[config.mk]
export PLATFORM = ihp-sg13g2
export DESIGN_NAME = load_store_unit
export DESIGN_NICKNAME = d
export VERILOG_FILES = /design/src/rtl/mips_mem_pkg.sv /design/src/rtl/lsu_lane_align.sv /design/src/rtl/load_store_unit.sv
export SDC_FILE = /design/constraint.sdc
export NUM_CORES = 1
export LEC_CHECK = 0
export BUFFER_PORTS_ARGS = -buffer_cell sg13g2_buf_2
export CELL_PAD_IN_SITES_DETAIL_PLACEMENT = 1
export CELL_PAD_IN_SITES_GLOBAL_PLACEMENT = 1
export CORE_ASPECT_RATIO = 0.5
export CORE_MARGIN = 17
export CORE_UTILIZATION = 30
export DETAILED_ROUTE_END_ITERATION = 7
export GPL_TIMING_DRIVEN = 0
export PLACE_DENSITY_LB_ADDON = 0.25
export SETUP_SLACK_MARGIN = 0.1
export SLEW_MARGIN = 25
export SYNTH_ARGS = -nofsm -noshare
export SYNTH_HDL_FRONTEND = slang
export SYNTH_SLANG_ARGS = --single-unit
[constraint.sdc]
create_clock -name i_clk -period 1.6 [get_ports i_clk]
set_input_delay 0.48 -clock i_clk [delete_from_list [all_inputs] [get_ports i_clk]]
set_output_delay 0.48 -clock i_clk [all_outputs]
set_load 0.005 [all_outputs]
[src/rtl/mips_mem_pkg.sv]
// Shared encodings for the load/store path to the word-organised data memory.
package mips_mem_pkg;

    localparam logic [1:0] SZ_BYTE = 2'b00;
    localparam logic [1:0] SZ_HALF = 2'b01;
    localparam logic [1:0] SZ_WORD = 2'b10;
    localparam logic [1:0] SZ_RSVD = 2'b11;

    localparam logic [0:0] ST_IDLE  = 1'b0;
    localparam logic [0:0] ST_MERGE = 1'b1;

    typedef struct packed {
        logic [1:0] size;
        logic [1:0] lane;
    } lane_sel_t;

    function automatic logic is_fault(
        input logic [1:0] size,
        input logic [1:0] lo
    );
        logic f;
        f = 1'b0;
        unique case (1'b1)
            (size == SZ_BYTE): f = 1'b0;
            (size == SZ_HALF): f = lo[0];
            (size == SZ_WORD): f = |lo;
            default:           f = 1'b1;
        endcase
        return f;
    endfunction

endpackage

[src/rtl/lsu_lane_align.sv]
// Lane select/extension for loads and lane merge for sub-word stores.
module lsu_lane_align
    import mips_mem_pkg::*;
(
    input  logic [31:0] i_ld_word,
    input  lane_sel_t   i_ld_sel,
    input  logic        i_ld_signed,
    output logic [31:0] o_ld_data,
    input  logic [31:0] i_st_old,
    input  logic [31:0] i_st_new,
    input  lane_sel_t   i_st_sel,
    output logic [31:0] o_st_word
);

    logic [7:0]  w_byte;
    logic [15:0] w_half;

    always_comb begin
        w_byte = i_ld_word[{i_ld_sel.lane, 3'b000} +: 8];
        w_half = i_ld_sel.lane[1] ? i_ld_word[31:16]
                                  : i_ld_word[15:0];
        o_ld_data = i_ld_word;
        unique case (1'b1)
            (i_ld_sel.size == SZ_BYTE):
                o_ld_data = {{24{i_ld_signed & w_byte[7]}}, w_byte};
            (i_ld_sel.size == SZ_HALF):
                o_ld_data = {{16{i_ld_signed & w_half[15]}}, w_half};
            default:
                o_ld_data = i_ld_word;
        endcase
    end

    always_comb begin
        o_st_word = i_st_old;
        unique case (1'b1)
            (i_st_sel.size == SZ_BYTE):
                o_st_word[{i_st_sel.lane, 3'b000} +: 8] = i_st_new[7:0];
            (i_st_sel.size == SZ_HALF): begin
                if (i_st_sel.lane[1])
                    o_st_word[31:16] = i_st_new[15:0];
                else
                    o_st_word[15:0] = i_st_new[15:0];
            end
            default:
                o_st_word = i_st_new;
        endcase
    end

endmodule

[src/rtl/load_store_unit.sv]
// Byte-addressed load/store front end for a word-addressed data memory;
// sub-word stores use a two-cycle read-modify-write.
module load_store_unit
    import mips_mem_pkg::*;
#(
    parameter int DATA_WIDTH = 32,
    parameter int ADDR_WIDTH = 5
) (
    input  logic                  i_clk,
    input  logic                  i_rst_n,
    input  logic                  i_valid,
    output logic                  o_ready,
    input  logic                  i_we,
    input  logic [1:0]            i_size,
    input  logic                  i_signed,
    input  logic [ADDR_WIDTH+1:0] i_addr,
    input  logic [DATA_WIDTH-1:0] i_wdata,
    output logic                  o_resp_valid,
    output logic [DATA_WIDTH-1:0] o_rdata,
    output logic                  o_fault,
    output logic [ADDR_WIDTH-1:0] o_mem_addr,
    output logic [DATA_WIDTH-1:0] o_mem_wdata,
    output logic                  o_mem_we,
    input  logic [DATA_WIDTH-1:0] i_mem_rdata
);

    logic [0:0]            r_state;
    logic [ADDR_WIDTH-1:0] r_addr;
    lane_sel_t             r_sel;
    logic [DATA_WIDTH-1:0] r_wdata;
    logic                  r_resp_valid;
    logic                  r_fault;
    logic [DATA_WIDTH-1:0] r_rdata;

    logic                  w_merge;
    logic                  w_accept;
    logic                  w_fault;
    logic                  w_word_st;
    lane_sel_t             w_sel;
    logic [DATA_WIDTH-1:0] w_ld_data;
    logic [DATA_WIDTH-1:0] w_merged;

    assign w_merge   = (r_state == ST_MERGE);
    assign o_ready   = (r_state == ST_IDLE);
    assign w_accept  = i_valid && o_ready;
    assign w_fault   = is_fault(i_size, i_addr[1:0]);
    assign w_sel     = '{size: i_size, lane: i_addr[1:0]};
    assign w_word_st = i_we && !w_fault && (i_size == SZ_WORD);

    lsu_lane_align u_align (
        .i_ld_word   (i_mem_rdata),
        .i_ld_sel    (w_sel),
        .i_ld_signed (i_signed),
        .o_ld_data   (w_ld_data),
        .i_st_old    (i_mem_rdata),
        .i_st_new    (r_wdata),
        .i_st_sel    (r_sel),
        .o_st_word   (w_merged)
    );

    // Write enable is gated by reset so an in-flight merge is dropped at once.
    assign o_mem_we = i_rst_n &&
                      (w_merge || (w_accept && w_word_st));
    assign o_mem_addr  = w_merge ? r_addr
                                 : i_addr[ADDR_WIDTH+1:2];
    assign o_mem_wdata = w_merge ? w_merged : i_wdata;

    assign o_resp_valid = r_resp_valid;
    assign o_fault      = r_fault;
    assign o_rdata      = r_rdata;

    always_ff @(posedge i_clk or negedge i_rst_n) begin
        if (!i_rst_n) begin
            r_state      <= ST_IDLE;
            r_addr       <= '0;
            r_sel        <= '0;
            r_wdata      <= '0;
            r_resp_valid <= 1'b0;
            r_fault      <= 1'b0;
            r_rdata      <= '0;
        end else begin
            r_resp_valid <= 1'b0;
            r_fault      <= 1'b0;
            unique case (1'b1)
                w_merge: begin
                    r_state      <= ST_IDLE;
                    r_resp_valid <= 1'b1;
                    r_rdata      <= '0;
                end
                w_accept: begin
                    if (w_fault) begin
                        r_resp_valid <= 1'b1;
                        r_fault      <= 1'b1;
                        r_rdata      <= '0;
                    end else if (!i_we) begin
                        r_resp_valid <= 1'b1;
                        r_rdata      <= w_ld_data;
                    end else if (w_word_st) begin
                        r_resp_valid <= 1'b1;
                        r_rdata      <= '0;
                    end else begin
                        r_state <= ST_MERGE;
                        r_addr  <= i_addr[ADDR_WIDTH+1:2];
                        r_sel   <= w_sel;
                        r_wdata <= i_wdata;
                    end
                end
                default: ;
            endcase
        end
    end

endmodule

==> summary.txt, run 1 <==
Status
  • Status: finished, violations left
  • Failing checks: fanout limit, setup timing

Logic synthesis
  • Synthesized Nets: 587
  • Syn avg cell area: around 17 um2
  • Post-Synthesis Cells: 509
  • Ys Warns: 1
  • Share of the yosys chip area belonging to registers: between 40% and 50%
  • Post-Syn Area: roughly 8500 um2
  • Synth top area share: a little over two fifths
  • Largest area contributor in the synthesized netlist: dfrbpq_1
  • Synthesized flop and latch total: 76
  • Synth area leaders: dfrbpq_1, mux2_1, a221oi_1
  • Synth cell types: 31

Drt
  • Residual DRC: 0
  • Vias: ~4800
  • Via density per instance: between 6 and 7
  • Drt pass-1 iters: 4
  • Drt wl/cell: 38.2 um
  • DR iter-0 viols: around 370
  • Post-route ant nets: 0
  • WL final: 28.9 mm

Power
  • Overall Power: about 6.4 mW
  • Logic pwr share: around a fifth
  • Worst ir drop on vdd: approximately 0.0055 V
  • Switching part of the total: between 20% and 30%
  • Leak: 1020 nW
  • PwrDens: about 530 nW/um2
  • Sw power: 1.35 mW
  • Part of the power in registers: 47.1%
  • Clock power share: roughly 34%
  • Design internal power: ~5 mW

Layout
  • Share of cells above drive strength 1: about a third
  • Layout net count: between 800 and 900
  • Commonest non-fill, non-tap cell in the layout: buf_2
  • Layout area overhead: 41.6%
  • Non-filler cells, final: 756
  • Inserted Diodes: 0
  • Most frequent cells in the layout: buf_2, dfrbpq_1, mux2_1

Timing
  • Final count of negative-setup-slack endpoints: 32
  • Max Clock Freq: ~540 MHz
  • Unrepaired setup endpoints after global routing: true
  • Setup TNS Final: -5.93 ns
  • Final period util: 116%
  • Slew @ Worst Pin: ~0.27 ns
  • Final hold slack: 0.294 ns
  • Rel. slew slack: between 80% and 90%
  • Crit path time final: approximately 1.9 ns
  • Max-fanout violation count: 1
  • Final Max Slew Viols: 0
  • Final hold viol count: 0
  • Worst setup margin: -0.255 ns
  • Clock Skews: 0.00678 ns

CTS
  • CTS buffer count: 17
  • H-tree Lvls: 4
  • CTS Hold Bufs: 0
  • # clock sinks: 76
  • Clk Latency, worst-skew pair: around 0.3 ns
  • CTS tree: built
  • Longest Clk Path Bufs: 2
  • Clock slew at reported path FFs: about 0.03 ns
  • Root Driver: buf_8

Worst setup path
  • Critical path startpoint category: flip-flop
  • Crit path kind: flip-flop to output pin
  • Crit path arrival time: 1.37 ns
  • Capturing element type of the critical path: output pin
  • Crit Path Max Fanout: 8
  • Critical path required time: roughly 1.1 ns

Floorplan
  • Die height: 153 um
  • Die area: about 42000 um2
  • # Taps: 0
  • I/O Pins: 151
  • Die Wd: around 270 um
  • Initial Utilization: just over 30%
  • Area of the core: approximately 28000 um2
  • # rows: 31

Global route
  • Overflow after GRT: 0
  • Initial antenna violation count: 0
  • GRT Util Overall: under 10%
  • Global-route wire length before repair: 41.9 mm
  • Largest net degree at the start of global routing: 17
  • Vias in the first global route: ~5200

Place
  • Post-place setup slack: -0.535 ns
  • RD Place Congestion: about 0.5
  • IO Port Bufs: around 150
  • Post-Place Cells: between 700 and 800
  • Dpl hpwl: 23.0 mm

Min path
  • Hold/Removal Path Class: flip-flop to flip-flop

Run
  • Max cap viols: 0
==> area by class of cell <==
cell class,count,area (um2)
Clock inverter,4,21.8
Timing Repair Buffer,226,2420
Inverter,26,151
Buffer,51,820
Multi-Input combinational cell,356,4220
Clock buffer,17,749
Sequential cell,76,3720
Fill cell,1911,15800
==> Yosys cell counts <==
cell type,number
nand2b_1,9
and4_1,8
a22oi_1,31
inv_1,25
nand2_2,10
and3_1,14
buf_8,2
nor3_2,1
nand2_1,29
buf_2,13
o21ai_1,24
a221oi_1,32
nor4_2,1
a21o_1,5
nand2b_2,1
nor2_1,19
and2_1,7
inv_2,1
mux2_1,71
or3_1,2
nand3_1,47
buf_4,9
a21oi_1,14
dfrbpq_1,76
nor2_2,1
nor4_1,1
buf_1,27
nor3_1,6
nor2b_1,19
nand4_1,2
or2_1,2
==> path summary, 6_finish.rpt <==
kind,slack [ns],depth (start not counted),endpoint,start
setup / recovery,-0.25,10,o_mem_wdata[11],r_sel[1]
hold / removal,0.29,2,o_rdata[11],o_rdata[11]
setup reg to reg,0.22,9,o_rdata[27],r_state
hold reg to reg,0.29,2,o_rdata[11],o_rdata[11]
max in group asynchronous,0.33,5,r_wdata[10],i_rst_n
min in group asynchronous,0.61,3,o_fault,i_rst_n
==> sequential cells by signal (all words and copies together) (netlist names) <==
| name | count |
|---|---|
| r_sel | 4 |
| r_addr | 5 |
| o_resp_valid | 1 |
| r_state | 1 |
| o_rdata | 32 |
| o_fault | 1 |
| r_wdata | 32 |
==> what timing repair did <==
action | 4_1_cts | 5_1_grt
hold endpoints to repair | 0 | 0
gates cloned | 0 | 0
setup buffers | 21 | 9
resized for setup | 100 | 19
setup endpoints to repair | 60 | 77
pin swaps | 22 | 12
==> worst max-delay path, stage by stage (launching register included) <==
cell and delay (ns):
dfrbpq_2 0.19, buf_8 0.08, buf_16 0.07, nor2b_2 0.04, buf_2 0.09, buf_8 0.07
nor3_2 0.04, buf_8 0.09, a221oi_1 0.19, a21oi_2 0.11, buf_2 0.10
==> cell families (layout without fill, tap and decap cells) <==
family	after synthesis	count (layout)	synth area share [%]
buffers and inverters	77	324	7.43
DFF	76	76	43.6
AOI/OAI and AO/OA	106	106	14.1
muxes	71	71	15.1
and+or+nand+nor	179	179	19.8
==> stage by stage <==
| step | cell area [um2] | utilization [%] |
|---|---|---|
| 2_1_floorplan | 8550 | - |
| 3_3_place_gp | 9880 | 35.4 |
| 3_5_place_dp | 10200 | 36.7 |
| 4_1_cts | 11900 | 42.7 |
| 5_1_grt | 12100 | 43.4 |
| 6_report | 12100 | 43.4 |
==> power by group through the flow <==
stage,Combinational (mW),Sequential (mW),Clock (mW)
floorplan,0.569,2.99,0
global placement,0.932,3.04,0
detailed placement,0.975,3.04,0
CTS,1.17,3.02,2.21
global route,1.31,3.05,2.30
finish,1.22,3.02,2.18
==> per-layer routing <==
metal	wire length (um)	up-vias	track usage [%]
Metal1	-	2411	-
Metal2	15700	2329	22.4
Metal3	12600	94	14.6
Metal4	608	2	0
Metal5	29	-	0
No activity file was read; power rests on OpenSTA's default activity.
==> inputs of run 2 (changes only) <==
--- a/config.mk
+++ b/config.mk
@@ -6,8 +6,6 @@
 export NUM_CORES = 1
 export LEC_CHECK = 0
 export BUFFER_PORTS_ARGS = -buffer_cell sg13g2_buf_2
-export CELL_PAD_IN_SITES_DETAIL_PLACEMENT = 1
-export CELL_PAD_IN_SITES_GLOBAL_PLACEMENT = 1
 export CORE_ASPECT_RATIO = 0.5
 export CORE_MARGIN = 17
 export CORE_UTILIZATION = 30
==> summary.txt, run 2 (synthesis gave the netlist of run 1 again) <==
Status
  • Status: finished, violations left
  • Failing checks: fanout limit, setup timing

Timing
  • Unrepaired setup endpoints after global routing: true
  • Worst setup margin: -0.268 ns
  • Slew @ Worst Pin: 0.266 ns
  • Clock Skews: ~0.0035 ns
  • Setup TNS Final: -5.94 ns
  • Rel. slew slack: between 80 and 90%
  • Final period util: 117%
  • Max-fanout violation count: 1
  • Final count of negative-setup-slack endpoints: 32
  • Final hold slack: slightly below 0.3 ns
  • Max Clock Freq: approximately 540 MHz
  • Final hold viol count: 0
  • Crit path time final: between 1.5 and 2 ns
  • Final Max Slew Viols: 0

Global route
  • Initial antenna violation count: 0
  • Overflow after GRT: 0
  • Largest net degree at the start of global routing: 17
  • Global-route wire length before repair: ~40 mm
  • GRT Util Overall: under 10%
  • Vias in the first global route: ~5000

Worst setup path
  • Critical path origin: r_sel[1]
  • Crit path arrival time: between 1 and 1.5 ns
  • Crit Path Max Fanout: 8
  • CP Capture Point: o_mem_wdata[11]
  • Capturing element type of the critical path: output pin
  • Critical path required time: 1.12 ns
  • RR Startpoint: r_state
  • RR Endpoint: r_wdata[24]
  • Critical path startpoint category: flip-flop
  • Crit path kind: flip-flop to output pin
  • Cell count of the worst reg-to-reg path: 8
  • Flop-to-flop setup slack: 0.30 ns

CTS
  • # clock sinks: 76
  • Clk Latency, worst-skew pair: roughly 0.29 ns
  • CTS buffer count: 17
  • Clock slew at reported path FFs: 0.03 ns
  • H-tree Lvls: 4
  • CTS Hold Bufs: 0
  • Longest Clk Path Bufs: 2
  • Root Driver: buf_8
  • CTS tree: built

Layout
  • Fill cells: ~1700
  • Commonest non-fill, non-tap cell in the layout: buf_2
  • Layout net count: between 800 and 900
  • Layout area overhead: 43.1%
  • Non-filler cells, final: approximately 750
  • Most frequent cells in the layout: buf_2, dfrbpq_1, mux2_1
  • Share of cells above drive strength 1: 34.8%
  • Inserted Diodes: 0

Floorplan
  • Die Wd: 273 um
  • # Taps: 0
  • Die height: 153 um
  • # rows: 31
  • I/O Pins: ~150
  • Initial Utilization: 30.6%
  • Die area: about 42000 um2
  • Area of the core: 27900 um2

Power
  • Leak: 1080 nW
  • PwrDens: about 520 nW/um2
  • Overall Power: roughly 6.4 mW
  • Worst ir drop on vdd: 0.00921 V

Min path
  • Hold Path Stages: 2
  • Hold/Removal Path Class: flip-flop to flip-flop

Place
  • IO Port Bufs: 147
  • Post-Place Cells: ~700
  • RD Place Congestion: between 0.4 and 0.5
  • Post-place setup slack: -0.441 ns
  • Dpl hpwl: 21.6 mm

Drt
  • Residual DRC: 0
  • Drt pass-1 iters: 5
  • Vias: between 4000 and 5000
  • Drt wl/cell: 36.1 um
  • DR iter-0 viols: 316
  • Post-route ant nets: 0
  • Via density per instance: about 6.4
  • WL final: around 27 mm

Run
  • Max cap viols: 0
[run 2: changes by cell type in the layout (fill, tap and decap cells not counted), sizes merged]
cell  change
buf       -4
[run 2: through the flow]
step	instance area (um2)	util, %
detailed placement	10200	36.7
finish	12200	43.8
floorplan	8550	-
global route	12200	43.8
CTS	11900	42.6
global placement	9880	35.4
[run 2: how the worst min path moves through the flow]
stage / startpoint / to / slack [ns]
2_1_floorplan: o_rdata[10] / o_rdata[10] / 0.28
3_3_place_gp: o_rdata[12] / o_rdata[12] / 0.29
3_5_place_dp: o_rdata[13] / o_rdata[13] / 0.29
4_1_cts: o_rdata[13] / o_rdata[13] / 0.30
5_1_grt: o_rdata[15] / o_rdata[15] / 0.31
6_report: o_rdata[15] / o_rdata[15] / 0.30
[run 2: per-layer routing]
layer   GRT usage, %  wire, um  share of wire [%]  up-vias
Metal2          21.6     15000                 55     2268
Metal1             -         -                  -     2398
Metal3          13.0     11300                 41      145
Metal4        0.0720       869                3.2        2
Metal5             0         1             0.0037        -
[run 2: what timing repair did]
action,4_1_cts,5_1_grt
setup buffers,24,4
pin swaps,31,19
resized for setup,99,32
endpoints found under the setup margin,44,71
[run 2: area by class of cell]
| class | count | area (um2) | share of cell area, % |
|---|---|---|---|
| Clock inverter | 4 | 21.8 | 0.178 |
| Buffer | 51 | 887 | 7.26 |
| Inverter | 26 | 169 | 1.38 |
| Multi-Input combinational cell | 356 | 4240 | 34.7 |
| Timing Repair Buffer | 222 | 2430 | 19.9 |
| Clock buffer | 17 | 749 | 6.13 |
| Sequential cell | 76 | 3720 | 30.5 |
[run 2: critical path, stage by stage (launching register included)]
cell	delay [ns]
dfrbpq_2	0.20
buf_8	0.08
buf_8	0.07
nor2b_2	0.02
buf_2	0.08
buf_8	0.08
nor3_2	0.14
buf_8	0.12
a221oi_1	0.06
a21oi_1	0.14
buf_2	0.12
[run 2: report_power, final]
| group | total (mW) | switching [mW] | internal (mW) |
|---|---|---|---|
| Sequential | 3.02 | 0.125 | 2.90 |
| Clock | 2.16 | 0.660 | 1.50 |
| Combinational | 1.24 | 0.540 | 0.694 |
| Total | 6.42 | 1.33 | 5.09 |
==> inputs of run 3 (changes only) <==
--- a/config.mk
+++ b/config.mk
@@ -5,8 +5,9 @@
 export SDC_FILE = /design/constraint.sdc
 export NUM_CORES = 1
 export LEC_CHECK = 0
+export ABC_AREA = 1
 export BUFFER_PORTS_ARGS = -buffer_cell sg13g2_buf_2
-export CORE_ASPECT_RATIO = 0.5
+export CORE_ASPECT_RATIO = 1.25
 export CORE_MARGIN = 17
 export CORE_UTILIZATION = 30
 export DETAILED_ROUTE_END_ITERATION = 7
==> summary.txt, run 3 <==
CTS
  • H-tree Lvls: 4
  • Longest Clk Path Bufs: 2
  • CTS buffer count: 17
  • CTS tree: built
  • CTS Hold Bufs: 0
  • Root Driver: buf_8
  • # clock sinks: 76
  • Clk Latency, worst-skew pair: around 0.30 ns
  • Clock slew at reported path FFs: approximately 0.030 ns

Worst setup path
  • CP peak stage delay: 0.20 ns
  • Crit Path Max Fanout: 8
  • CP top delay family: buffers and inverters
  • Critical path origin: r_sel[1]
  • Crit-path cells: buf_2 -> buf_2 -> inv_1 -> nand2_2 -> a21oi_2 -> buf_8 -> nand2_1 -> a22oi_1 -> buf_2
  • RR Startpoint: r_state
  • Crit path kind: flip-flop to output pin
  • Slowest CP cell: dfrbpq_1
  • Cell mode on critical path: buf_2
  • Crit path arrival time: between 1.5 and 2 ns
  • Capturing element type of the critical path: output pin
  • WP buf/inv: 5
  • Critical path required time: ~1.1 ns
  • Critical path startpoint category: flip-flop

Drt
  • WL final: between 20 and 30 mm
  • Via density per instance: roughly 6.0
  • Vias: around 5600
  • Residual DRC: 0
  • Drt pass-1 iters: 5
  • Drt wl/cell: 31.3 um
  • Post-route ant nets: 0
  • DR iter-0 viols: 446

Min path
  • Hold/Removal Path Class: flip-flop to flip-flop
  • Hold Crit Start: o_rdata[12]

Logic synthesis
  • Share of the yosys chip area belonging to registers: between 40% and 50%
  • Synth top area share: roughly 42%
  • Post-synth top cells: nand2_1, dfrbpq_1, inv_1, o21ai_1, a21oi_1
  • Post-Synthesis Cells: 682
  • Synthesized Nets: 760
  • Synth area leaders: dfrbpq_1, nand2_1, o21ai_1
  • Synthesized flop and latch total: 76
  • Top FF cell, synth: dfrbpq_1
  • Largest area contributor in the synthesized netlist: dfrbpq_1
  • Post-Syn Area: between 8000 and 9000 um2
  • Ys Warns: 1
  • Cell with the most instances after synthesis: nand2_1
  • Synth cell types: 28
  • Syn avg cell area: 12.9 um2

Layout
  • Final Cell Area: 12600 um2
  • Most frequent cells in the layout: nand2_1, buf_2, dfrbpq_1
  • Layout area overhead: 42.9%
  • Inserted Diodes: 0
  • Layout net count: 1015
  • Commonest non-fill, non-tap cell in the layout: nand2_1
  • Share of cells above drive strength 1: around a third
  • Fill cells: about 1900

Floorplan
  • Area of the core: between 20000 and 30000 um2
  • Die height: roughly 230 um
  • I/O Pins: 151
  • # rows: 50
  • Die Wd: between 150 and 200 um
  • Die area: roughly 42000 um2
  • Initial Utilization: between 30% and 40%
  • # Taps: 0

Timing
  • Max Clock Freq: 500 MHz
  • Slew @ Worst Pin: about 0.27 ns
  • Rel. slew slack: approximately nine tenths
  • Clock Skews: approximately 0.0035 ns
  • Setup TNS Final: -11.08 ns
  • Crit path time final: approximately 2.0 ns
  • Final count of negative-setup-slack endpoints: 33
  • Final Max Slew Viols: 0
  • Final period util: 125%
  • Final hold slack: 0.282 ns
  • Unrepaired setup endpoints after global routing: true
  • Final hold viol count: 0
  • Max-fanout violation count: 1
  • Worst setup margin: -0.400 ns

Run
  • Max cap viols: 0

Place
  • Post-place setup slack: -0.506 ns
  • RD Place Congestion: approximately 0.54
  • IO Port Bufs: between 100 and 150
  • DP Area: ~11000 um2
  • Dpl hpwl: about 24 mm

Global route
  • GRT Util Overall: just over 9%
  • Global-route wire length before repair: 41.3 mm
  • Vias in the first global route: 5429
  • Largest net degree at the start of global routing: 17
  • Overflow after GRT: 0
  • Initial antenna violation count: 0

Power
  • PwrDens: a little over 500 nW/um2
  • Leak: roughly 1100 nW
  • Overall Power: 6.36 mW
  • Worst ir drop on vdd: about 0.011 V

Status
  • Status: finished, violations left
  • Failing checks: fanout limit, setup timing
[run 3: cell families after synthesis]
family / after synthesis / share of synthesized area, %
buffers and inverters: 109 / 10.5
flip-flops: 76 / 42.2
AND/OR/NAND/NOR: 344 / 30.7
multiplexers: 3 / 0.617
AO/OA/AOI/OAI: 150 / 16.0
[run 3: area by class of cell]
| class | count | area, um2 | share of cell area (%) |
|---|---|---|---|
| flip-flops and latches | 76 | 3720 | 29.6 |
| plain buffers | 39 | 709 | 5.63 |
| repair buffers | 236 | 2580 | 20.5 |
| clock inverters | 4 | 21.8 | 0.173 |
| multi-input cells | 497 | 4400 | 34.9 |
| clock buffers | 17 | 749 | 5.95 |
| inverters | 70 | 421 | 3.34 |
[run 3: stage by stage]
stage	cells	utilization, %
3_5_place_dp	883	36.6
5_1_grt	939	43.7
4_1_cts	930	42.6
2_1_floorplan	682	-
3_3_place_gp	831	35.3
6_report	939	43.7
[run 3: final timing paths]
| path | end | depth (start not counted) | slack, ns |
|---|---|---|---|
| worst max register to register | o_rdata[19] | 13 | 0.17 |
| max in group asynchronous | r_wdata[22] | 4 | 0.45 |
| worst min-delay path | o_rdata[12] | 2 | 0.28 |
| worst max-delay path | o_mem_wdata[28] | 9 | -0.40 |
| worst min register to register | o_rdata[12] | 2 | 0.28 |
| min in group asynchronous | r_wdata[4] | 2 | 0.54 |
[run 3: where the power goes]
group	switching, mW	internal, mW
sequential	0.119	2.87
clock	0.669	1.50
combinational	0.627	0.562
total	1.42	4.94
[run 3: routing by layer]
layer,global-route usage (%),up-vias,wire length [um]
Metal2,23.5,2560,14800
Metal5,0,-,63
Metal1,-,2793,-
Metal3,13.7,250,12600
Metal4,0.412,12,1970
[run 3: worst register-to-register path, delay by kind of cell, from the launching register on]
kind | cells | stage delay (ns)
buffers and inverters | 8 | 0.78
flip-flops | 1 | 0.18
AND/OR/NAND/NOR | 4 | 0.28
AO/OA/AOI/OAI | 1 | 0.06
[run 3: timing repair]
action                                  4_1_cts  5_1_grt
pin swaps                                    23       18
gates resized for setup                     113       39
endpoints found under the setup margin       78       79
setup buffers                                26        9
